<file path="src/rtl/instr_fetch_unit_if.sv">
// Fetch-unit bus bundle: instruction-memory read port plus the
// valid/ready fetch-to-decode channel. The fetch unit is the master.
interface instr_fetch_unit_if #(
    parameter int unsigned ADDR_W = 32
) ();
    localparam int unsigned DATA_W = 32;

    logic [ADDR_W-1:0] imem_addr;
    logic [DATA_W-1:0] imem_rdata;
    logic              if_valid;
    logic              if_ready;
    logic [DATA_W-1:0] if_instr;
    logic [ADDR_W-1:0] if_pc;

    modport master (
        output imem_addr,
        input  imem_rdata,
        output if_valid,
        input  if_ready,
        output if_instr,
        output if_pc
    );

    modport slave (
        input  imem_addr,
        output imem_rdata,
        input  if_valid,
        output if_ready,
        input  if_instr,
        input  if_pc
    );
endinterface

</file>
<file path="src/rtl/instr_fetch_unit.sv">
// Instruction-fetch sequencer: owns the PC, reads the combinational
// instruction memory, and buffers {pc, instr} in a 2-entry skid FIFO
// toward decode. Handles start, halt and branch/jump redirect.
// Optional feature: define FETCH_BOUNDS_CHECK_EN to trap fetches at
// pc >= IMEM_WORDS*4 into a sticky FAULT state; without it addresses
// alias through pc[7:2] and o_fetch_fault is tied low.
module instr_fetch_unit #(
    parameter int unsigned       ADDR_W     = 32,
    parameter logic [ADDR_W-1:0] RESET_PC   = '0,
    parameter int unsigned       IMEM_WORDS = 64
) (
    input  logic               clk,
    input  logic               rst_n,
    input  logic               i_start,
    input  logic               i_halt_req,
    input  logic               i_redirect_valid,
    input  logic [ADDR_W-1:0]  i_redirect_pc,
    output logic               o_halted,
    output logic               o_fetch_fault,
    instr_fetch_unit_if.master bus
);
    localparam int unsigned       DATA_W        = 32;
    localparam int unsigned       CNT_W         = 2;
    localparam logic [CNT_W-1:0]  LP_FIFO_FULL  = CNT_W'(2);
    localparam logic [ADDR_W-1:0] LP_PC_STEP    = ADDR_W'(4);
    localparam logic [ADDR_W-1:0] LP_ALIGN_MASK = ~ADDR_W'(3);
    localparam logic [ADDR_W-1:0] LP_IMEM_BYTES = ADDR_W'(IMEM_WORDS * 4);

    typedef enum logic [1:0] {
        ST_IDLE  = 2'd0,
        ST_RUN   = 2'd1,
        ST_HALT  = 2'd2,
        ST_FAULT = 2'd3
    } state_t;

    state_t            r_state;
    logic [ADDR_W-1:0] r_pc;
    logic [CNT_W-1:0]  r_count;
    logic              r_valid;
    logic [ADDR_W-1:0] r_head_pc;
    logic [DATA_W-1:0] r_head_instr;
    logic [ADDR_W-1:0] r_skid_pc;
    logic [DATA_W-1:0] r_skid_instr;
    logic              r_halted;

    logic              w_redirect;
    logic              w_pop;
    logic              w_oob;
    logic              w_fetch;
    logic              w_push;
    logic [CNT_W-1:0]  w_count_after_pop;
    logic [CNT_W-1:0]  w_count_nxt;

`ifdef FETCH_BOUNDS_CHECK_EN
    logic              r_fault;

    // Fetch address beyond the populated memory traps the sequencer
    assign w_oob = (r_pc >= LP_IMEM_BYTES);
`else
    logic              w_unused_bounds;

    // Without the check every address aliases into the memory
    assign w_oob = 1'b0;
    // Bounds constant has no consumer when the check is compiled out
    assign w_unused_bounds = ^LP_IMEM_BYTES;
`endif

    // Per-cycle fetch decisions: redirect flush, pop, push and new occupancy
    always_comb begin
        w_redirect        = 1'b0;
        w_pop             = 1'b0;
        w_fetch           = 1'b0;
        w_push            = 1'b0;
        w_count_after_pop = r_count;
        w_count_nxt       = r_count;

        w_redirect = i_redirect_valid && ((r_state == ST_RUN) || (r_state == ST_HALT));
        w_pop      = r_valid && bus.if_ready;
        // halt_req wins over fetching in the same cycle; redirect suppresses the push
        w_fetch    = (r_state == ST_RUN) && !w_redirect && !i_halt_req && !w_oob;
        // A full FIFO still accepts a push when the head leaves this cycle
        w_push     = w_fetch && ((r_count != LP_FIFO_FULL) || w_pop);

        w_count_after_pop = r_count - CNT_W'(w_pop);
        if (w_redirect) begin
            w_count_nxt = '0;
        end else begin
            w_count_nxt = w_count_after_pop + CNT_W'(w_push);
        end
    end

    // Control FSM with registered halted/fault status
    always_ff @(posedge clk or negedge rst_n) begin
        if (!rst_n) begin
            r_state  <= ST_IDLE;
            r_halted <= 1'b0;
`ifdef FETCH_BOUNDS_CHECK_EN
            r_fault  <= 1'b0;
`endif
        end else begin
            r_halted <= 1'b0;
            case (r_state)
                ST_IDLE: begin
                    if (i_start) begin
                        r_state <= ST_RUN;
                    end
                end
                ST_RUN: begin
                    if (i_halt_req) begin
                        r_state  <= ST_HALT;
                        r_halted <= (w_count_nxt == '0);
                    end
`ifdef FETCH_BOUNDS_CHECK_EN
                    else if (w_oob && !w_redirect) begin
                        r_state <= ST_FAULT;
                        r_fault <= 1'b1;
                    end
`endif
                end
                ST_HALT: begin
                    if (i_start) begin
                        r_state <= ST_RUN;
                    end else begin
                        r_halted <= (w_count_nxt == '0);
                    end
                end
                ST_FAULT: begin
                    r_state <= ST_FAULT;
                end
                default: begin
                    r_state <= ST_IDLE;
                end
            endcase
        end
    end

    // PC sequencing and the 2-entry skid FIFO (head entry drives decode)
    always_ff @(posedge clk or negedge rst_n) begin
        if (!rst_n) begin
            r_pc         <= RESET_PC & LP_ALIGN_MASK;
            r_count      <= '0;
            r_valid      <= 1'b0;
            r_head_pc    <= '0;
            r_head_instr <= '0;
            r_skid_pc    <= '0;
            r_skid_instr <= '0;
        end else begin
            r_count <= w_count_nxt;
            r_valid <= (w_count_nxt != '0);

            if (w_redirect) begin
                r_pc <= i_redirect_pc & LP_ALIGN_MASK;
            end else if (w_push) begin
                r_pc <= r_pc + LP_PC_STEP;
            end

            // On a flush the head keeps the last presented entry
            if (!w_redirect) begin
                if (w_pop && (r_count == LP_FIFO_FULL)) begin
                    r_head_pc    <= r_skid_pc;
                    r_head_instr <= r_skid_instr;
                end
                if (w_push) begin
                    if (w_count_after_pop == '0) begin
                        r_head_pc    <= r_pc;
                        r_head_instr <= bus.imem_rdata;
                    end else begin
                        r_skid_pc    <= r_pc;
                        r_skid_instr <= bus.imem_rdata;
                    end
                end
            end
        end
    end

    assign bus.imem_addr = r_pc;
    assign bus.if_valid  = r_valid;
    assign bus.if_pc     = r_head_pc;
    assign bus.if_instr  = r_head_instr;
    assign o_halted      = r_halted;
`ifdef FETCH_BOUNDS_CHECK_EN
    assign o_fetch_fault = r_fault;
`else
    assign o_fetch_fault = 1'b0;
`endif

endmodule

</file>
<file path="src/flat_wrapper.sv">
// flat-port wrapper written by rule: the top's interface ports become plain ports
module instr_fetch_unit_flat 
#(
    parameter int unsigned       ADDR_W     = 32,
    parameter logic [ADDR_W-1:0] RESET_PC   = '0,
    parameter int unsigned       IMEM_WORDS = 64
)
  (clk, rst_n, i_start, i_halt_req, i_redirect_valid, i_redirect_pc, o_halted, o_fetch_fault, bus_imem_addr, bus_imem_rdata, bus_if_valid, bus_if_ready, bus_if_instr, bus_if_pc);
  instr_fetch_unit_if #(.ADDR_W(ADDR_W)) bus_i ();
  input  logic clk;
  input  logic rst_n;
  input  logic i_start;
  input  logic i_halt_req;
  input  logic i_redirect_valid;
  input  logic [ADDR_W-1:0] i_redirect_pc;
  output logic o_halted;
  output logic o_fetch_fault;
  output wire logic [$bits(bus_i.imem_addr)-1:0] bus_imem_addr;
  input wire logic [$bits(bus_i.imem_rdata)-1:0] bus_imem_rdata;
  output wire logic [$bits(bus_i.if_valid)-1:0] bus_if_valid;
  input wire logic [$bits(bus_i.if_ready)-1:0] bus_if_ready;
  output wire logic [$bits(bus_i.if_instr)-1:0] bus_if_instr;
  output wire logic [$bits(bus_i.if_pc)-1:0] bus_if_pc;
  assign bus_imem_addr = bus_i.imem_addr;
  assign bus_i.imem_rdata = bus_imem_rdata;
  assign bus_if_valid = bus_i.if_valid;
  assign bus_i.if_ready = bus_if_ready;
  assign bus_if_instr = bus_i.if_instr;
  assign bus_if_pc = bus_i.if_pc;
  instr_fetch_unit #(.ADDR_W(ADDR_W), .RESET_PC(RESET_PC), .IMEM_WORDS(IMEM_WORDS)) u_core (.clk(clk), .rst_n(rst_n), .i_start(i_start), .i_halt_req(i_halt_req), .i_redirect_valid(i_redirect_valid), .i_redirect_pc(i_redirect_pc), .o_halted(o_halted), .o_fetch_fault(o_fetch_fault), .bus(bus_i));
endmodule
</file>
<file path="config.mk">
export PLATFORM = asap7
export DESIGN_NAME = instr_fetch_unit_flat
export DESIGN_NICKNAME = d
export VERILOG_FILES = /design/src/rtl/instr_fetch_unit_if.sv /design/src/rtl/instr_fetch_unit.sv /design/src/flat_wrapper.sv
export SDC_FILE = /design/constraint.sdc
export NUM_CORES = 1
export LEC_CHECK = 0
export BUFFER_PORTS_ARGS = -buffer_cell BUFx2_ASAP7_75t_R
export CAP_MARGIN = 20
export CORE_MARGIN = 1
export CORE_UTILIZATION = 50
export CORNER = TC
export DETAILED_ROUTE_END_ITERATION = 10
export GPL_ROUTABILITY_DRIVEN = 1
export PLACE_DENSITY = 0.72
export SLEW_MARGIN = 20
export SYNTH_ARGS = -nofsm -noshare
export SYNTH_HDL_FRONTEND = slang
export SYNTH_SLANG_ARGS = --single-unit
</file>
<file path="constraint.sdc">
# times in ps, capacitances in fF
create_clock -name clk -period 490 [get_ports clk]
set_clock_uncertainty 20 [all_clocks]
set_input_delay 49 -clock clk [delete_from_list [all_inputs] [get_ports clk]]
set_output_delay 49 -clock clk [all_outputs]
set_load 2 [all_outputs]
</file>
<file path="asap7_excerpts/config.mk">
# Excerpt of asap7/config.mk
# The design's config.mk overrides what is set with ?=.
export DONT_USE_CELLS          = *x1p*_ASAP7* *xp*_ASAP7*
export DONT_USE_CELLS          += SDF* ICG*
export IO_PLACER_H             ?= M4
export IO_PLACER_V             ?= M5
export MIN_ROUTING_LAYER       ?= M2
export MIN_CLK_ROUTING_LAYER   ?= M4
export MAX_ROUTING_LAYER       ?= M7
</file>
<file path="asap7_excerpts/tech.lef">
# Excerpt of asap7/lef/asap7_tech_1x_201209.lef
LAYER M1
  TYPE ROUTING ;
  DIRECTION VERTICAL ;
  PITCH 0.036 ;
  WIDTH 0.018 ;
END M1
LAYER M2
  TYPE ROUTING ;
  DIRECTION HORIZONTAL ;
  WIDTH 0.018 ;
  PITCH 0.045 0.036 ;
END M2
LAYER M3
  TYPE ROUTING ;
  DIRECTION VERTICAL ;
  PITCH 0.036 ;
  WIDTH 0.018 ;
END M3
LAYER M4
  TYPE ROUTING ;
  DIRECTION HORIZONTAL ;
  PITCH 0.048 ;
  WIDTH 0.024 ;
END M4
LAYER M5
  TYPE ROUTING ;
  DIRECTION VERTICAL ;
  PITCH 0.048 ;
  WIDTH 0.024 ;
END M5
LAYER M6
  TYPE ROUTING ;
  DIRECTION HORIZONTAL ;
  PITCH 0.064 ;
  WIDTH 0.032 ;
END M6
LAYER M7
  TYPE ROUTING ;
  DIRECTION VERTICAL ;
  PITCH 0.064 ;
  WIDTH 0.032 ;
  TYPE ROUTING ;
  DIRECTION VERTICAL ;
END M7
# Excerpt of asap7/lef/asap7sc7p5t_28_R_1x_220121a.lef
SITE asap7sc7p5t
  CLASS CORE ;
  SIZE 0.054 BY 0.270 ;
END asap7sc7p5t
</file>
<file path="asap7_excerpts/setRC.tcl">
# Excerpt of asap7/setRC.tcl
# kohm/um and fF/um, for estimates until the routed wires are extracted.
set_layer_rc -layer M2 -resistance 4.62311E-02 -capacitance 1.84542E-01
set_layer_rc -layer M3 -resistance 3.63251E-02 -capacitance 1.53955E-01
set_layer_rc -layer M4 -resistance 2.03083E-02 -capacitance 1.89434E-01
set_layer_rc -layer M5 -resistance 1.93005E-02 -capacitance 1.71593E-01
set_layer_rc -layer M6 -resistance 1.18619E-02 -capacitance 1.76146E-01
set_layer_rc -layer M7 -resistance 1.25311E-02 -capacitance 1.47030E-01
set_wire_rc -signal -resistance 3.23151E-02 -capacitance 1.73323E-01
set_wire_rc -clock -resistance 5.13971E-02 -capacitance 1.44549E-01
</file>
<file path="asap7_excerpts/cells.lib">
/* Parts of the Liberty data used for synthesis and timing (excerpt, values as in the source).
   Cells: for some kinds of gate, the type with the most total area after synthesis (run 1). It also
   covers part of the worst setup path after synthesis (run 1). Delay tables are given for some arcs
   of that path, cut to the rows and columns near its slews and loads. Where several tables fit an
   arc's edges, the slowest sets its delay; tables that set no delay on this path are left out.
   Units and nominal conditions, the same in each file, are given once. Everything else is left out.
   */
/* asap7/lib/NLDM/asap7sc7p5t_AO_RVT_TT_nldm_211120.lib.gz */
library (asap7sc7p5t_AO_RVT_TT_nldm_211120) {
  delay_model : table_lookup;
  capacitive_load_unit (1,ff);
  leakage_power_unit : "1pW";
  time_unit : "1ps";
  voltage_unit : "1V";
  input_threshold_pct_fall : 50;
  input_threshold_pct_rise : 50;
  nom_temperature : 25;
  nom_voltage : 0.7;
  output_threshold_pct_fall : 50;
  output_threshold_pct_rise : 50;
  slew_lower_threshold_pct_fall : 10;
  slew_lower_threshold_pct_rise : 10;
  slew_upper_threshold_pct_fall : 90;
  slew_upper_threshold_pct_rise : 90;
  operating_conditions (PVT_0P7V_25C) {
    process : 1;
    temperature : 25;
    voltage : 0.7;
  }
  lu_table_template (delay_template_7x7_x1) {
    variable_1 : input_net_transition;
    variable_2 : total_output_net_capacitance;
  }
  cell (AO221x1_ASAP7_75t_R) {
    area : 0.1458;
    pin (Y) {
      direction : output;
      function : "(A1 * A2) + (B1 * B2) + (C)";
      timing () {
        related_pin : "C";
        timing_sense : positive_unate;
        timing_type : combinational;
        when : "(A1 * !A2 * !B1 * !B2)";
        cell_rise (delay_template_7x7_x1) {
          index_1 ("10, 20, 40, 80");
          index_2 ("0.72, 1.44");
          values ( \
            "19.5392, 22.7839", \
            "22.9005, 26.1287", \
            "28.5142, 31.8007", \
            "36.2168, 39.6353" \
          );
        }
      }
    }
    pin (A1) {
      direction : input;
      capacitance : 0.47191;
      rise_capacitance : 0.464921;
      fall_capacitance : 0.47191;
    }
    pin (A2) {
      direction : input;
      capacitance : 0.437606;
      rise_capacitance : 0.435392;
      fall_capacitance : 0.437606;
    }
    pin (B1) {
      direction : input;
      capacitance : 0.517836;
      rise_capacitance : 0.517645;
      fall_capacitance : 0.517836;
    }
    pin (B2) {
      direction : input;
      capacitance : 0.484954;
      rise_capacitance : 0.484954;
      fall_capacitance : 0.479405;
    }
    pin (C) {
      direction : input;
      capacitance : 0.481658;
      rise_capacitance : 0.475252;
      fall_capacitance : 0.481658;
    }
  }
  cell (AO22x1_ASAP7_75t_R) {
    area : 0.13122;
    leakage_power () {
      value : 109.675;
    }
    pin (Y) {
      direction : output;
      function : "(A1 * A2) + (B1 * B2)";
    }
    pin (A1) {
      direction : input;
      capacitance : 0.373286;
      rise_capacitance : 0.373286;
      fall_capacitance : 0.372736;
    }
    pin (A2) {
      direction : input;
      capacitance : 0.408576;
      rise_capacitance : 0.404259;
      fall_capacitance : 0.408576;
    }
    pin (B1) {
      direction : input;
      capacitance : 0.396932;
      rise_capacitance : 0.396932;
      fall_capacitance : 0.391589;
    }
    pin (B2) {
      direction : input;
      capacitance : 0.423442;
      rise_capacitance : 0.423442;
      fall_capacitance : 0.423239;
    }
  }
}
/* asap7/lib/NLDM/asap7sc7p5t_INVBUF_RVT_TT_nldm_220122.lib.gz */
library (asap7sc7p5t_INVBUF_RVT_TT_nldm_211120) {
  lu_table_template (delay_template_7x7_x1) {
    variable_1 : input_net_transition;
    variable_2 : total_output_net_capacitance;
  }
  cell (BUFx3_ASAP7_75t_R) {
    area : 0.08748;
    pin (Y) {
      direction : output;
      function : "A";
      timing () {
        related_pin : "A";
        timing_sense : positive_unate;
        timing_type : combinational;
        cell_fall (delay_template_7x7_x1) {
          index_1 ("10, 20");
          index_2 ("5.76, 11.52");
          values ( \
            "24.3236, 30.9962", \
            "27.9728, 34.4761" \
          );
        }
      }
    }
    pin (A) {
      direction : input;
      capacitance : 0.62959;
      rise_capacitance : 0.62959;
      fall_capacitance : 0.629566;
    }
  }
  cell (BUFx6f_ASAP7_75t_R) {
    area : 0.1458;
    pin (Y) {
      direction : output;
      function : "A";
      timing () {
        related_pin : "A";
        timing_sense : positive_unate;
        timing_type : combinational;
        cell_fall (delay_template_7x7_x1) {
          index_1 ("20, 40");
          index_2 ("5.76, 11.52");
          values ( \
            "23.4789, 27.2467", \
            "29.6023, 33.501" \
          );
        }
      }
    }
    pin (A) {
      direction : input;
      capacitance : 1.20287;
      rise_capacitance : 1.20169;
      fall_capacitance : 1.20287;
    }
  }
  cell (INVx1_ASAP7_75t_R) {
    area : 0.04374;
    leakage_power () {
      value : 51.1588;
    }
    pin (Y) {
      direction : output;
      function : "!A";
    }
    pin (A) {
      direction : input;
      capacitance : 0.619928;
      rise_capacitance : 0.619928;
      fall_capacitance : 0.619647;
    }
  }
}
/* asap7/lib/NLDM/asap7sc7p5t_SEQ_RVT_TT_nldm_220123.lib */
library (asap7sc7p5t_SEQ_RVT_TT_nldm_220123) {
  lu_table_template (delay_template_7x7) {
    variable_1 : input_net_transition;
    variable_2 : total_output_net_capacitance;
  }
  cell (DFFASRHQNx1_ASAP7_75t_R) {
    area : 0.37908;
    leakage_power () {
      value : 288.555;
    }
    pin (QN) {
      direction : output;
      function : "IQN";
      timing () {
        related_pin : "CLK";
        timing_sense : non_unate;
        timing_type : rising_edge;
        cell_fall (delay_template_7x7) {
          index_1 ("5, 10");
          index_2 ("2.88, 5.76");
          values ( \
            "67.2161, 80.6453", \
            "68.9454, 82.3745" \
          );
        }
      }
    }
    pin (CLK) {
      direction : input;
      capacitance : 0.462899;
      rise_capacitance : 0.462899;
      fall_capacitance : 0.461096;
    }
    pin (D) {
      direction : input;
      capacitance : 0.561679;
      rise_capacitance : 0.561679;
      fall_capacitance : 0.558755;
    }
    pin (RESETN) {
      direction : input;
      capacitance : 0.73979;
      rise_capacitance : 0.73979;
      fall_capacitance : 0.737324;
    }
    pin (SETN) {
      direction : input;
      capacitance : 1.07945;
      rise_capacitance : 1.07724;
      fall_capacitance : 1.07945;
    }
    ff (IQN,IQNN) {
      clear : "!SETN";
      clocked_on : "CLK";
      next_state : "!D";
      preset : "!RESETN";
    }
  }
}
/* asap7/lib/NLDM/asap7sc7p5t_SIMPLE_RVT_TT_nldm_211120.lib.gz */
library (asap7sc7p5t_SIMPLE_RVT_TT_nldm_211120) {
  lu_table_template (delay_template_7x7_x1) {
    variable_1 : input_net_transition;
    variable_2 : total_output_net_capacitance;
  }
  cell (NOR3x1_ASAP7_75t_R) {
    area : 0.16038;
    pin (Y) {
      direction : output;
      function : "(!A * !B * !C)";
      timing () {
        related_pin : "C";
        timing_sense : negative_unate;
        timing_type : combinational;
        cell_rise (delay_template_7x7_x1) {
          index_1 ("10, 20, 40, 80");
          index_2 ("0.72, 1.44");
          values ( \
            "13.4877, 16.3987", \
            "15.7965, 18.8082", \
            "18.843, 22.2497", \
            "22.5935, 26.7052" \
          );
        }
      }
    }
    pin (A) {
      direction : input;
      capacitance : 1.31584;
      rise_capacitance : 1.31584;
      fall_capacitance : 1.31276;
    }
    pin (B) {
      direction : input;
      capacitance : 1.27821;
      rise_capacitance : 1.22697;
      fall_capacitance : 1.27821;
    }
    pin (C) {
      direction : input;
      capacitance : 1.2352;
      rise_capacitance : 1.17855;
      fall_capacitance : 1.2352;
    }
  }
  cell (OR4x1_ASAP7_75t_R) {
    area : 0.10206;
    pin (Y) {
      direction : output;
      function : "(A) + (B) + (C) + (D)";
      timing () {
        related_pin : "C";
        timing_sense : positive_unate;
        timing_type : combinational;
        cell_fall (delay_template_7x7_x1) {
          index_1 ("10, 20");
          index_2 ("1.44, 2.88");
          values ( \
            "41.0928, 47.6996", \
            "43.1296, 49.7185" \
          );
        }
      }
    }
    pin (A) {
      direction : input;
      capacitance : 0.596175;
      rise_capacitance : 0.596175;
      fall_capacitance : 0.592498;
    }
    pin (B) {
      direction : input;
      capacitance : 0.551855;
      rise_capacitance : 0.541074;
      fall_capacitance : 0.551855;
    }
    pin (C) {
      direction : input;
      capacitance : 0.547777;
      rise_capacitance : 0.537029;
      fall_capacitance : 0.547777;
    }
    pin (D) {
      direction : input;
      capacitance : 0.567232;
      rise_capacitance : 0.554792;
      fall_capacitance : 0.567232;
    }
  }
  cell (OR5x1_ASAP7_75t_R) {
    area : 0.11664;
    pin (Y) {
      direction : output;
      function : "(A) + (B) + (C) + (D) + (E)";
      timing () {
        related_pin : "B";
        timing_sense : positive_unate;
        timing_type : combinational;
        cell_fall (delay_template_7x7_x1) {
          index_1 ("10, 20, 40, 80");
          index_2 ("0.72, 1.44, 2.88, 5.76");
          values ( \
            "41.3453, 45.8883, 53.1285, 65.0112", \
            "43.4673, 48.015, 55.2629, 67.1346", \
            "47.8563, 52.3407, 59.5825, 71.4489", \
            "55.5851, 60.2643, 67.7799, 79.8665" \
          );
        }
      }
    }
    pin (A) {
      direction : input;
      capacitance : 0.516661;
      rise_capacitance : 0.516661;
      fall_capacitance : 0.515297;
    }
    pin (B) {
      direction : input;
      capacitance : 0.469667;
      rise_capacitance : 0.458156;
      fall_capacitance : 0.469667;
    }
    pin (C) {
      direction : input;
      capacitance : 0.468006;
      rise_capacitance : 0.456165;
      fall_capacitance : 0.468006;
    }
    pin (D) {
      direction : input;
      capacitance : 0.468636;
      rise_capacitance : 0.457041;
      fall_capacitance : 0.468636;
    }
    pin (E) {
      direction : input;
      capacitance : 0.505944;
      rise_capacitance : 0.493509;
      fall_capacitance : 0.505944;
    }
  }
}
</file>
== The excerpt's cells in the synthesized netlist (run 1) ==
Instances and area
  DFFASRHQNx1: number 161, area 61.032 µm²
  AO22x1: number 62, area 8.136 µm²
  INVx1: number 144, area 6.299 µm²
  AO221x1: number 13, area 1.895 µm²
  OR4x1: number 11, area 1.123 µm²
  NOR3x1: number 6, area 0.962 µm²
  OR5x1: number 8, area 0.933 µm²
  BUFx6f: number 2, area 0.292 µm²
  BUFx3: number 1, area 0.087 µm²
  types not in the excerpt (25): number 380, area 37.369 µm²
  all cells: number 788, area 118.127 µm²

== Worst setup path after synthesis (run 1), arc by arc ==
No wires, ideal clock.
Start of the path
  path kind: reg2reg
  launch clock arrival: 0.0 ps
Arcs
  DFFASRHQNx1: timing arc CLK to QN, edge in and out rise to fall, input slew 0.0 ps, load 4.25 fF, arc delay 71.9 ps
  OR5x1: timing arc B to Y, edge in and out fall to fall, input slew 46.8 ps, load 0.63 fF, arc delay 48.6 ps
  BUFx3: timing arc A to Y, edge in and out fall to fall, input slew 15.8 ps, load 5.96 fF, arc delay 26.7 ps
  OR5x1: timing arc B to Y, edge in and out fall to fall, input slew 18.0 ps, load 2.26 fF, arc delay 51.7 ps
  BUFx6f: timing arc A to Y, edge in and out fall to fall, input slew 27.3 ps, load 7.66 fF, arc delay 27.0 ps
  OR4x1: timing arc C to Y, edge in and out fall to fall, input slew 13.8 ps, load 2.78 fF, arc delay 48.0 ps
  NOR3x1: timing arc C to Y, edge in and out fall to rise, input slew 28.1 ps, load 0.48 fF, arc delay 16.0 ps
  AO221x1: timing arc C to Y, edge in and out rise to rise, input slew 21.0 ps, load 0.56 fF, arc delay 22.5 ps
At the end point
  arrival: 312.2 ps
  data required time: 448.6 ps
  setup slack: 136.3 ps

==> impl_metrics.py, run 1 <==
metrics = {
    "outcome": {
        "status": "complete, no violations",
    },
    "floorplanning": {
        "start_util_pct": 50.9,
        "die_x_um": 17.4,
        "rows": 56,
        "ios": 169,
        "core_um2": 232,
        "die_h_um": 17.4,
        "dieArea_um2": 302,
    },
    "place": {
        "place_hpwl_um": 1800,
        "port-buffer-count": 163,
        "place_congestion": 0.546,
        "place_inst": 1176,
        "place_area_um2": 137,
    },
    "drt": {
        "wl_per_cell_um": 2.07,
        "wl_m2_um": 984,
        "drtIter0Drc": 246,
        "remaining_drc_errors": 0,
        "vias_per_cell": 7.02,
        "wl_um": 2790,
        "antenna_left": 0,
        "drt_first_pass_iters": 4,
        "wl_m3_um": 1390,
        "wl_m4_um": 326,
        "vias": 9442,
    },
    "yosys": {
        "syn-cell-area_um2": 118,
        "synth_compound_area_share_pct": 25.9,
        "synth-adder-area-share_pct": 0,
        "yosys.area_share.simple_pct": 12.4,
        "ys_seq_area_share_pct": 51.7,
        "postSynthCellCount": 788,
        "syn_area_per_cell_um2": 0.150,
        "yosys_warnings": 1,
        "synth_xor_area_share_pct": 0.543,
        "synth_comb_area_leader": "compound AO/OA/AOI/OAI gates",
        "yosys_register_bits": 161,
        "ys_types": 34,
    },
    "power": {
        "p_sw_uw": 717,
        "p_leak_uw": 0.102,
        "finalPower_uw": 1900,
        "internal_power_uw": 1180,
        "combPwrFrac_pct": 42.1,
        "ir_worst_vdd_mv": 4.10,
        "pwr-share-clk_pct": 17.8,
        "seqPwrFrac_pct": 40.1,
        "swShare_pct": 37.8,
        "powerDensity_nw_per_um2": 12400,
    },
    "cells_and_area": {
        "final_layout_size_suffix_gt1_share_pct": 36.4,
        "instances_no_fill": 1345,
        "fillerInstances": 1212,
        "syn_to_final_growth_pct": 29.2,
        "final_common_cell": "BUFx2",
        "regArea_um2": 61.0,
        "fin_area_um2": 153,
        "antenna_cells": 0,
        "num-nets-final": 1290,
        "layout_common_cells": "297 x BUFx2, 161 x DFFASRHQNx1, 161 x TIEHIx1, 144 x INVx1, 62 x AO22x1",
        "multi_input_area_um2": 45.9,
    },
    "cts": {
        "ctsHtreeMaxLevel": 4,
        "clk_pin_slew_ps": 18,
        "cts_root_buffer": "BUFx4",
        "post-cts-setup-buffers": 0,
        "insertion_delay_ps": 86,
        "cts_tree": "done",
        "cts_resized": 0,
        "cts.sinks": 161,
        "clockBufferDepth": 2,
        "cts_buffers": 17,
    },
    "sta": {
        "finalHoldViolations": 0,
        "grt_setup_unrepaired": "false",
        "period_share_pct": 80.7,
        "tns_ps": 0,
        "slew_headroom_pct": 33.6,
        "worst_slew_pin_slew_ps": 212,
        "clock.fmax_mhz": 2530,
        "maxSlewViolCount": 0,
        "setup_violations": 0,
        "period_minus_slack_ps": 395,
    },
    "worst_setup_path": {
        "rr_startpoint": "u_core.bus.imem_addr[9]",
        "cp.arrival_ps": 453,
        "cp_max_fo": 12,
        "critPathKind": "reg -> reg",
        "r2r-end": "u_core.bus.imem_addr[26]",
        "startpoint_type": "flip-flop",
        "ff2ff_setup_slack_ps": 95,
        "r2r_cells": 5,
        "cp_data_required_time_ps": 547,
        "end_kind": "flip-flop",
    },
    "min_path": {
        "hp-start": "i_redirect_pc[25]",
        "hold_depth": 4,
        "hold_class": "in -> reg",
        "min_to": "u_core.bus.imem_addr[25]",
    },
    "run": {
        "maxCapViolations": 0,
    },
    "global_route": {
        "grt_pass1_wl_um": 4370,
        "overflow": 0,
        "grt_pass1_vias": 8603,
        "grtUsageTotal_pct": 11.2,
        "grt_start_max_net_pins": 64,
    },
}
==> area by class of cell <==
class,count,share of cell area (%)
tie cells,164,4.70
inverters,144,4.13
flip-flops and latches,161,40.0
multi-input cells,417,30.1
clock inverters,13,0.955
repair buffers,315,15.6
clock buffers,19,2.45
well taps,112,2.14
==> cell usage after synthesis <==
cell,instances,area share (%)
AND2x2,38,2.8
AND3x1,8,0.59
AND4x1,7,0.60
AND5x1,2,0.20
AO21x1,53,3.9
AO221x1,13,1.6
AO22x1,62,6.9
AO31x2,1,0.20
AO32x1,45,4.4
AOI211x1,1,0.15
AOI221x1,1,0.17
AOI22x1,1,0.12
BUFx2,61,3.8
BUFx3,1,0.074
BUFx6f,2,0.25
DFFASRHQNx1,161,52
INVx1,144,5.3
NAND2x1,33,2.4
NAND3x1,2,0.27
NOR2x1,11,0.81
NOR3x1,6,0.81
OA211x2,9,0.89
OA21x2,37,3.2
OA22x2,1,0.12
OAI21x1,2,0.20
OAI22x1,32,3.9
OR2x2,12,0.89
OR3x1,17,1.3
OR4x1,11,0.95
OR5x1,8,0.79
TIEHIx1,1,0.037
TIELOx1,1,0.037
XNOR2x2,3,0.41
XOR2x2,1,0.14
==> kinds of logic after synthesis <==
family,count (synthesis)
flip-flops,161
AO/OA/AOI/OAI,258
XOR/XNOR,4
other,2
AND/OR/NAND/NOR,155
buffers and inverters,208
==> state kept, by name (all words and copies together) (netlist names) <==
signal	flops
u_core.bus.imem_addr	30
u_core.r_state	2
u_core.r_count	2
u_core.o_halted	1
u_core.bus.if_instr	32
u_core.bus.if_valid	1
u_core.r_skid_instr	32
u_core.r_skid_pc	30
u_core.bus.if_pc	31
==> worst max-delay path, cell delays in order, from the launching register on <==
cell and delay, ps:
DFFASRHQNx1 85, OR4x1 64, OR5x1 91, OR4x1 55, OA211x2 39, AO221x1 31
==> power by group through the flow <==
| stage | sequential [µW] | clock (µW) | combinational (µW) |
|---|---|---|---|
| 4_1_cts | 760 | 339 | 797 |
| 5_1_grt | 770 | 352 | 839 |
| 2_1_floorplan | 742 | 0 | 603 |
| 3_5_place_dp | 768 | 0 | 771 |
| 6_report | 760 | 338 | 799 |
| 3_3_place_gp | 766 | 0 | 765 |
==> metrics by stage <==
step	util [%]	hold slack, ps	setup slack (ps)
after floorplan	-	7.84	136
final	65.8	2.19	94.5
after global routing	65.8	0.142	84.7
after detailed placement	59.1	49.1	100
after CTS	65.4	0.0984	96.0
after global placement	59.1	48.8	101
==> routing by layer <==
metal | global-route usage, % | part of all wire, %
M3 | 22.7 | 50
M6 | 0 | 0
M5 | 2.66 | 3.1
M7 | 0 | 0
M2 | 26.1 | 35
M4 | 3.23 | 12
==> worst max path at each step <==
stage                                  from                  endpoint  slack [ps]  cells after the start
finish              u_core.bus.imem_addr[9]  u_core.bus.imem_addr[26]          95                      5
floorplan           u_core.bus.imem_addr[3]  u_core.bus.imem_addr[22]         136                      7
detailed placement  u_core.bus.imem_addr[9]  u_core.bus.imem_addr[26]         100                      5
CTS                 u_core.bus.imem_addr[9]  u_core.bus.imem_addr[26]          96                      5
global placement    u_core.bus.imem_addr[9]  u_core.bus.imem_addr[26]         101                      5
global route        u_core.bus.imem_addr[9]  u_core.bus.imem_addr[26]          85                      5
==> repair_timing <==
action,4_1_cts,5_1_grt
endpoints found under the setup margin,0,0
hold buffers,127,8
endpoints found under the hold margin,151,8
No activity file was read; power rests on OpenSTA's default activity.
==> inputs of run 2 (changes only) <==
--- a/config.mk
+++ b/config.mk
@@ -12,7 +12,7 @@
 export CORNER = TC
 export DETAILED_ROUTE_END_ITERATION = 10
 export GPL_ROUTABILITY_DRIVEN = 1
-export PLACE_DENSITY = 0.72
+export PLACE_DENSITY = 0.75
 export SLEW_MARGIN = 20
 export SYNTH_ARGS = -nofsm -noshare
 export SYNTH_HDL_FRONTEND = slang
==> constraint.sdc (replaced) <==
# times in ps, capacitances in fF
create_clock -name clk -period 347 [get_ports clk]
set_clock_uncertainty 20 [all_clocks]
set_input_delay 34.7 -clock clk [delete_from_list [all_inputs] [get_ports clk]]
set_output_delay 34.7 -clock clk [all_outputs]
set_load 2 [all_outputs]
==> run 2 against run 1 <==
Sequential power rose by 36%. Worst hold slack improved by 0.84 ps. Die area did not move. First-iteration DRC count fell by 3.3%. Flip-flop and latch count did not move. Critical endpoint unchanged. Final cell count rose by 5.4%. Setup slack got worse by 89 ps. Core utilization rose by 2.7 points. Sequential share of layout area fell by 1.6 points. Largest power group unchanged.
==> impl_metrics.py, run 2 (synthesis gave the netlist of run 1 again) <==
metrics = {
    "outcome": {
        "status": "complete, no violations",
    },
    "worst_setup_path": {
        "path_buf_inv": 0,
        "cp.arrival_ps": 396,
        "critPathTopFamily": "simple AND/OR/NAND/NOR gates",
        "path_cells": "OR5x1 -> OR5x1 -> OR4x1 -> OA211x2 -> AO221x1",
        "end_kind": "flip-flop",
        "critPathMostFrequentCell": "OR5x1",
        "cp_slowest_stage_delay_ps": 71,
        "cp_data_required_time_ps": 401,
        "startpoint_type": "flip-flop",
        "cp_slowest_cell": "OR5x1",
        "cp_max_fo": 7,
        "critPathKind": "reg -> reg",
    },
    "sta": {
        "slew_headroom_pct": 66.9,
        "hold_ws_ps": 3.03,
        "maxSlewViolCount": 0,
        "finalHoldViolations": 0,
        "worst_slew_pin_slew_ps": 106,
        "setup_violations": 0,
        "grt_setup_unrepaired": "false",
        "period_minus_slack_ps": 341,
        "clock.fmax_mhz": 2930,
        "tns_ps": 0,
        "period_share_pct": 98.3,
    },
    "cts": {
        "insertion_delay_ps": 84,
        "cts_tree": "done",
        "clk_pin_slew_ps": 18,
        "cts_buffers": 17,
        "ctsHtreeMaxLevel": 4,
        "clockBufferDepth": 2,
        "cts.sinks": 161,
        "cts_resized": 0,
        "cts_root_buffer": "BUFx4",
    },
    "cells_and_area": {
        "fillerInstances": 1138,
        "final_common_cell": "BUFx2",
        "num-nets-final": 1363,
        "fin_area_um2": 159,
        "final_layout_size_suffix_gt1_share_pct": 40.0,
        "multi_input_area_um2": 45.9,
        "regArea_um2": 61.0,
        "syn_to_final_growth_pct": 34.6,
        "instances_no_fill": 1418,
        "layout_common_cells": "334 x BUFx2, 161 x DFFASRHQNx1, 161 x TIEHIx1, 144 x INVx1, 62 x AO22x1",
        "antenna_cells": 0,
    },
    "min_path": {
        "hold_class": "in -> reg",
    },
    "place": {
        "place_hpwl_um": 1940,
        "place_area_um2": 141,
        "place_congestion": 0.567,
        "place_inst": 1212,
        "port-buffer-count": 163,
    },
    "power": {
        "p_sw_uw": 1020,
        "ir_worst_vdd_mv": 5.51,
        "seqPwrFrac_pct": 36.9,
        "p_leak_uw": 0.112,
        "combPwrFrac_pct": 46.2,
        "pwr-share-clk_pct": 16.9,
        "internal_power_uw": 1760,
        "powerDensity_nw_per_um2": 17500,
        "swShare_pct": 36.8,
        "finalPower_uw": 2780,
    },
    "drt": {
        "wl_per_cell_um": 2.03,
        "antenna_left": 0,
        "vias_per_cell": 6.99,
        "wl_um": 2880,
        "drt_first_pass_iters": 4,
        "wl_m4_um": 365,
        "wl_m3_um": 1490,
        "wl_m2_um": 945,
        "drtIter0Drc": 238,
        "remaining_drc_errors": 0,
        "vias": 9914,
    },
    "global_route": {
        "grt_pass1_wl_um": 4560,
        "grt_start_max_net_pins": 57,
        "grtUsageTotal_pct": 11.5,
        "overflow": 0,
        "grt_pass1_vias": 9159,
    },
    "run": {
        "maxCapViolations": 0,
    },
    "floorplanning": {
        "ios": 169,
        "die_h_um": 17.4,
        "start_util_pct": 50.9,
        "die_x_um": 17.4,
        "rows": 56,
        "dieArea_um2": 302,
        "core_um2": 232,
    },
}
run 2: power by group through the flow:
stage	Clock, µW	Sequential [µW]	Combinational, µW
4_1_cts	473	1030	1270
5_1_grt	491	1040	1350
3_3_place_gp	0	1030	1200
2_1_floorplan	0	1050	851
3_5_place_dp	0	1040	1210
6_report	471	1030	1280
run 2: area by class of cell:
class / instances / share of cell area, %
clock inverters: 10 / 0.587
inverters: 144 / 3.96
clock buffers: 22 / 2.56
well taps: 112 / 2.05
multi-input cells: 417 / 28.9
repair buffers: 388 / 19.1
tie cells: 164 / 4.51
flip-flops and latches: 161 / 38.4
run 2: final timing paths:
check,startpoint,to,slack (ps),cells after the start
worst max register to register,u_core.bus.imem_addr[4],u_core.bus.imem_addr[26],6,5
worst min-delay path,bus_imem_rdata[15],u_core.r_skid_instr[15],3,5
worst max-delay path,u_core.bus.imem_addr[4],u_core.bus.imem_addr[26],6,5
min in group asynchronous,rst_n,u_core.bus.if_instr[12],5,5
worst min register to register,u_core.r_skid_instr[14],u_core.r_skid_instr[14],49,2
max in group asynchronous,rst_n,u_core.r_skid_instr[11],181,7
run 2: what timing repair did:
item	4_1_cts	5_1_grt
setup buffers	0	2
setup endpoints to repair	0	12
hold buffers	160	10
endpoints found under the hold margin	154	10
run 2: per-layer routing:
layer	GRT usage, %	vias to the layer above	part of all wire [%]
M1	-	3593	-
M2	26.6	5351	33
M3	24.1	864	52
M4	2.97	106	13
M5	2.85	0	2.9
M6	0	0	0
M7	0	-	0
run 2: through the flow:
| step | setup WS (ps) | utilization [%] |
|---|---|---|
| 2_1_floorplan | -6.68 | - |
| 3_3_place_gp | 17.2 | 60.7 |
| 3_5_place_dp | 17.2 | 60.7 |
| 4_1_cts | 4.40 | 67.9 |
| 5_1_grt | 0.249 | 68.6 |
| 6_report | 5.97 | 68.6 |
run 2: worst min-delay path, stage by stage:
cell and delay, ps:
BUFx2 15, BUFx2 17, BUFx2 18, AND2x2 19
AO21x1 18
==> inputs of run 3 (changes only) <==
--- a/config.mk
+++ b/config.mk
@@ -5,7 +5,7 @@
 export SDC_FILE = /design/constraint.sdc
 export NUM_CORES = 1
 export LEC_CHECK = 0
-export BUFFER_PORTS_ARGS = -buffer_cell BUFx2_ASAP7_75t_R
+export BUFFER_PORTS_ARGS = -buffer_cell BUFx4_ASAP7_75t_R
 export CAP_MARGIN = 20
 export CORE_MARGIN = 1
 export CORE_UTILIZATION = 50
==> constraint.sdc (replaced) <==
# times in ps, capacitances in fF
create_clock -name clk -period 347 [get_ports clk]
set_clock_uncertainty 20 [all_clocks]
set_input_delay 69.4 -clock clk [delete_from_list [all_inputs] [get_ports clk]]
set_output_delay 69.4 -clock clk [all_outputs]
set_load 2 [all_outputs]
==> run 3 against run 2 <==
Global-route usage fell by 0.65 points. Critical path type unchanged. The flow now finishes with violations (negative hold slack). Cell area decreased by 4.0%. Final cell count shrank 11%. Critical endpoint unchanged. Highest routed layer unchanged. Clock-buffer cell count down 1. Total power rose by 1.9%. Largest cell class unchanged. First-iteration DRC count is 27% higher. Wire length shrank 5.9%. Register-to-register slack improved by 6 ps. Clock power up 5.5%.
==> impl_metrics.py, run 3 (synthesis gave the netlist of run 1 again) <==
metrics = {
    "outcome": {
        "status": "finished with violations",
        "violations": "negative hold slack",
    },
    "floorplanning": {
        "ios": 169,
        "dieArea_um2": 302,
        "start_util_pct": 50.9,
        "core_um2": 232,
        "rows": 56,
        "die_x_um": 17.4,
        "die_h_um": 17.4,
    },
    "cts": {
        "cts_buffers": 17,
        "clockBufferDepth": 2,
        "cts_root_buffer": "BUFx4",
        "ctsHtreeMaxLevel": 4,
        "insertion_delay_ps": 85,
        "cts_resized": 0,
        "post-cts-setup-buffers": 0,
        "cts.sinks": 161,
        "cts_tree": "done",
        "clk_pin_slew_ps": 17,
    },
    "worst_setup_path": {
        "ff2ff_setup_slack_ps": 12,
        "cp_slowest_cell": "OR5x1",
        "critPathKind": "reg -> reg",
        "end_kind": "flip-flop",
        "cp_data_required_time_ps": 404,
        "path_cells": "OR5x1 -> OR5x1 -> OR4x1 -> OA211x2 -> AO221x1",
        "critPathMostFrequentCell": "OR5x1",
        "cp_max_fo": 7,
        "startpoint_type": "flip-flop",
        "cp.arrival_ps": 392,
        "cp_slowest_stage_delay_ps": 71,
    },
    "cells_and_area": {
        "multi_input_area_um2": 45.9,
        "regArea_um2": 61.0,
        "instances_no_fill": 1263,
        "layout_common_cells": "164 x BUFx4, 161 x DFFASRHQNx1, 161 x TIEHIx1, 144 x INVx1, 62 x AO22x1",
        "antenna_cells": 0,
        "num-nets-final": 1208,
        "final_layout_size_suffix_gt1_share_pct": 31.9,
        "final_common_cell": "BUFx4",
        "fillerInstances": 1191,
        "syn_to_final_growth_pct": 29.2,
    },
    "power": {
        "powerDensity_nw_per_um2": 18600,
        "finalPower_uw": 2840,
        "ir_worst_vdd_mv": 5.10,
        "p_leak_uw": 0.110,
    },
    "sta": {
        "period_minus_slack_ps": 335,
        "setup_violations": 0,
        "grt_setup_unrepaired": "false",
        "period_share_pct": 96.6,
        "worst_slew_pin_slew_ps": 157,
        "finalHoldViolations": 4,
        "clock.fmax_mhz": 2980,
        "maxSlewViolCount": 0,
        "slew_headroom_pct": 50.8,
        "tns_ps": 0,
        "hold_ws_ps": -0.416,
    },
    "drt": {
        "remaining_drc_errors": 0,
        "vias_per_cell": 7.30,
        "drtIter0Drc": 303,
        "antenna_left": 0,
        "wl_um": 2710,
        "drt_first_pass_iters": 4,
        "wl_per_cell_um": 2.15,
        "vias": 9218,
    },
    "place": {
        "port-buffer-count": 163,
        "place_congestion": 0.563,
        "place_hpwl_um": 1920,
        "place_inst": 1214,
    },
    "run": {
        "maxCapViolations": 0,
    },
    "global_route": {
        "grt_start_max_net_pins": 55,
        "overflow": 0,
        "grt_pass1_vias": 8399,
        "grt_pass1_wl_um": 4280,
        "grtUsageTotal_pct": 10.9,
    },
    "min_path": {
        "hold_class": "in -> async",
    },
}
## run 3: where the power goes
| part | internal (µW) | switching [µW] | total, µW |
|---|---|---|---|
| Clock | 266 | 230 | 497 |
| Sequential | 888 | 134 | 1020 |
| Combinational | 668 | 649 | 1320 |
## run 3: through the flow
stage	util, %	cell area, µm²	worst slack [ps]
floorplan	-	125	-6.68
detailed placement	62.9	146	7.00
global placement	62.9	146	8.02
CTS	65.7	152	12.0
finish	65.8	153	11.7
global route	65.8	153	5.54
## run 3: final timing paths
check,startpoint,endpoint,cells after the start
min in group clk,i_redirect_pc[2],u_core.bus.imem_addr[2],3
worst min register to register,u_core.r_skid_instr[19],u_core.r_skid_instr[19],2
max in group asynchronous,rst_n,u_core.r_skid_instr[0],3
worst max register to register,u_core.bus.imem_addr[6],u_core.bus.imem_addr[26],5
worst min-delay path,rst_n,u_core.bus.if_pc[1],2
worst max-delay path,u_core.bus.imem_addr[6],u_core.bus.imem_addr[26],5
## run 3: critical path: cells and delay by family (launching register included)
family	cells	cell delay (ps)
simple gates	3	176
compound gates	2	69
flops	1	61
## run 3: area by class of cell
| class | count | share of cell area (%) |
|---|---|---|
| clock inverter | 11 | 0.889 |
| tie | 164 | 4.70 |
| timing repair buffer | 233 | 15.4 |
| tap | 112 | 2.14 |
| clock buffer | 21 | 2.72 |
| inverter | 144 | 4.13 |
| multi-input combinational | 417 | 30.1 |
| sequential | 161 | 40.0 |
## run 3: routing by layer
layer	vias to the layer above	routed length (µm)	GRT usage [%]	share of wire (%)
M6	0	0	0	0
M1	3283	-	-	-
M7	-	0	0	0
M2	5052	942	26.1	35
M3	777	1340	21.7	49
M4	106	347	2.97	13
M5	0	86	2.87	3.2
## run 3: what timing repair did
| action | 4_1_cts | 5_1_grt |
|---|---|---|
| hold endpoints to repair | 58 | 4 |
| hold buffers | 13 | 4 |
| setup endpoints to repair | 0 | 0 |
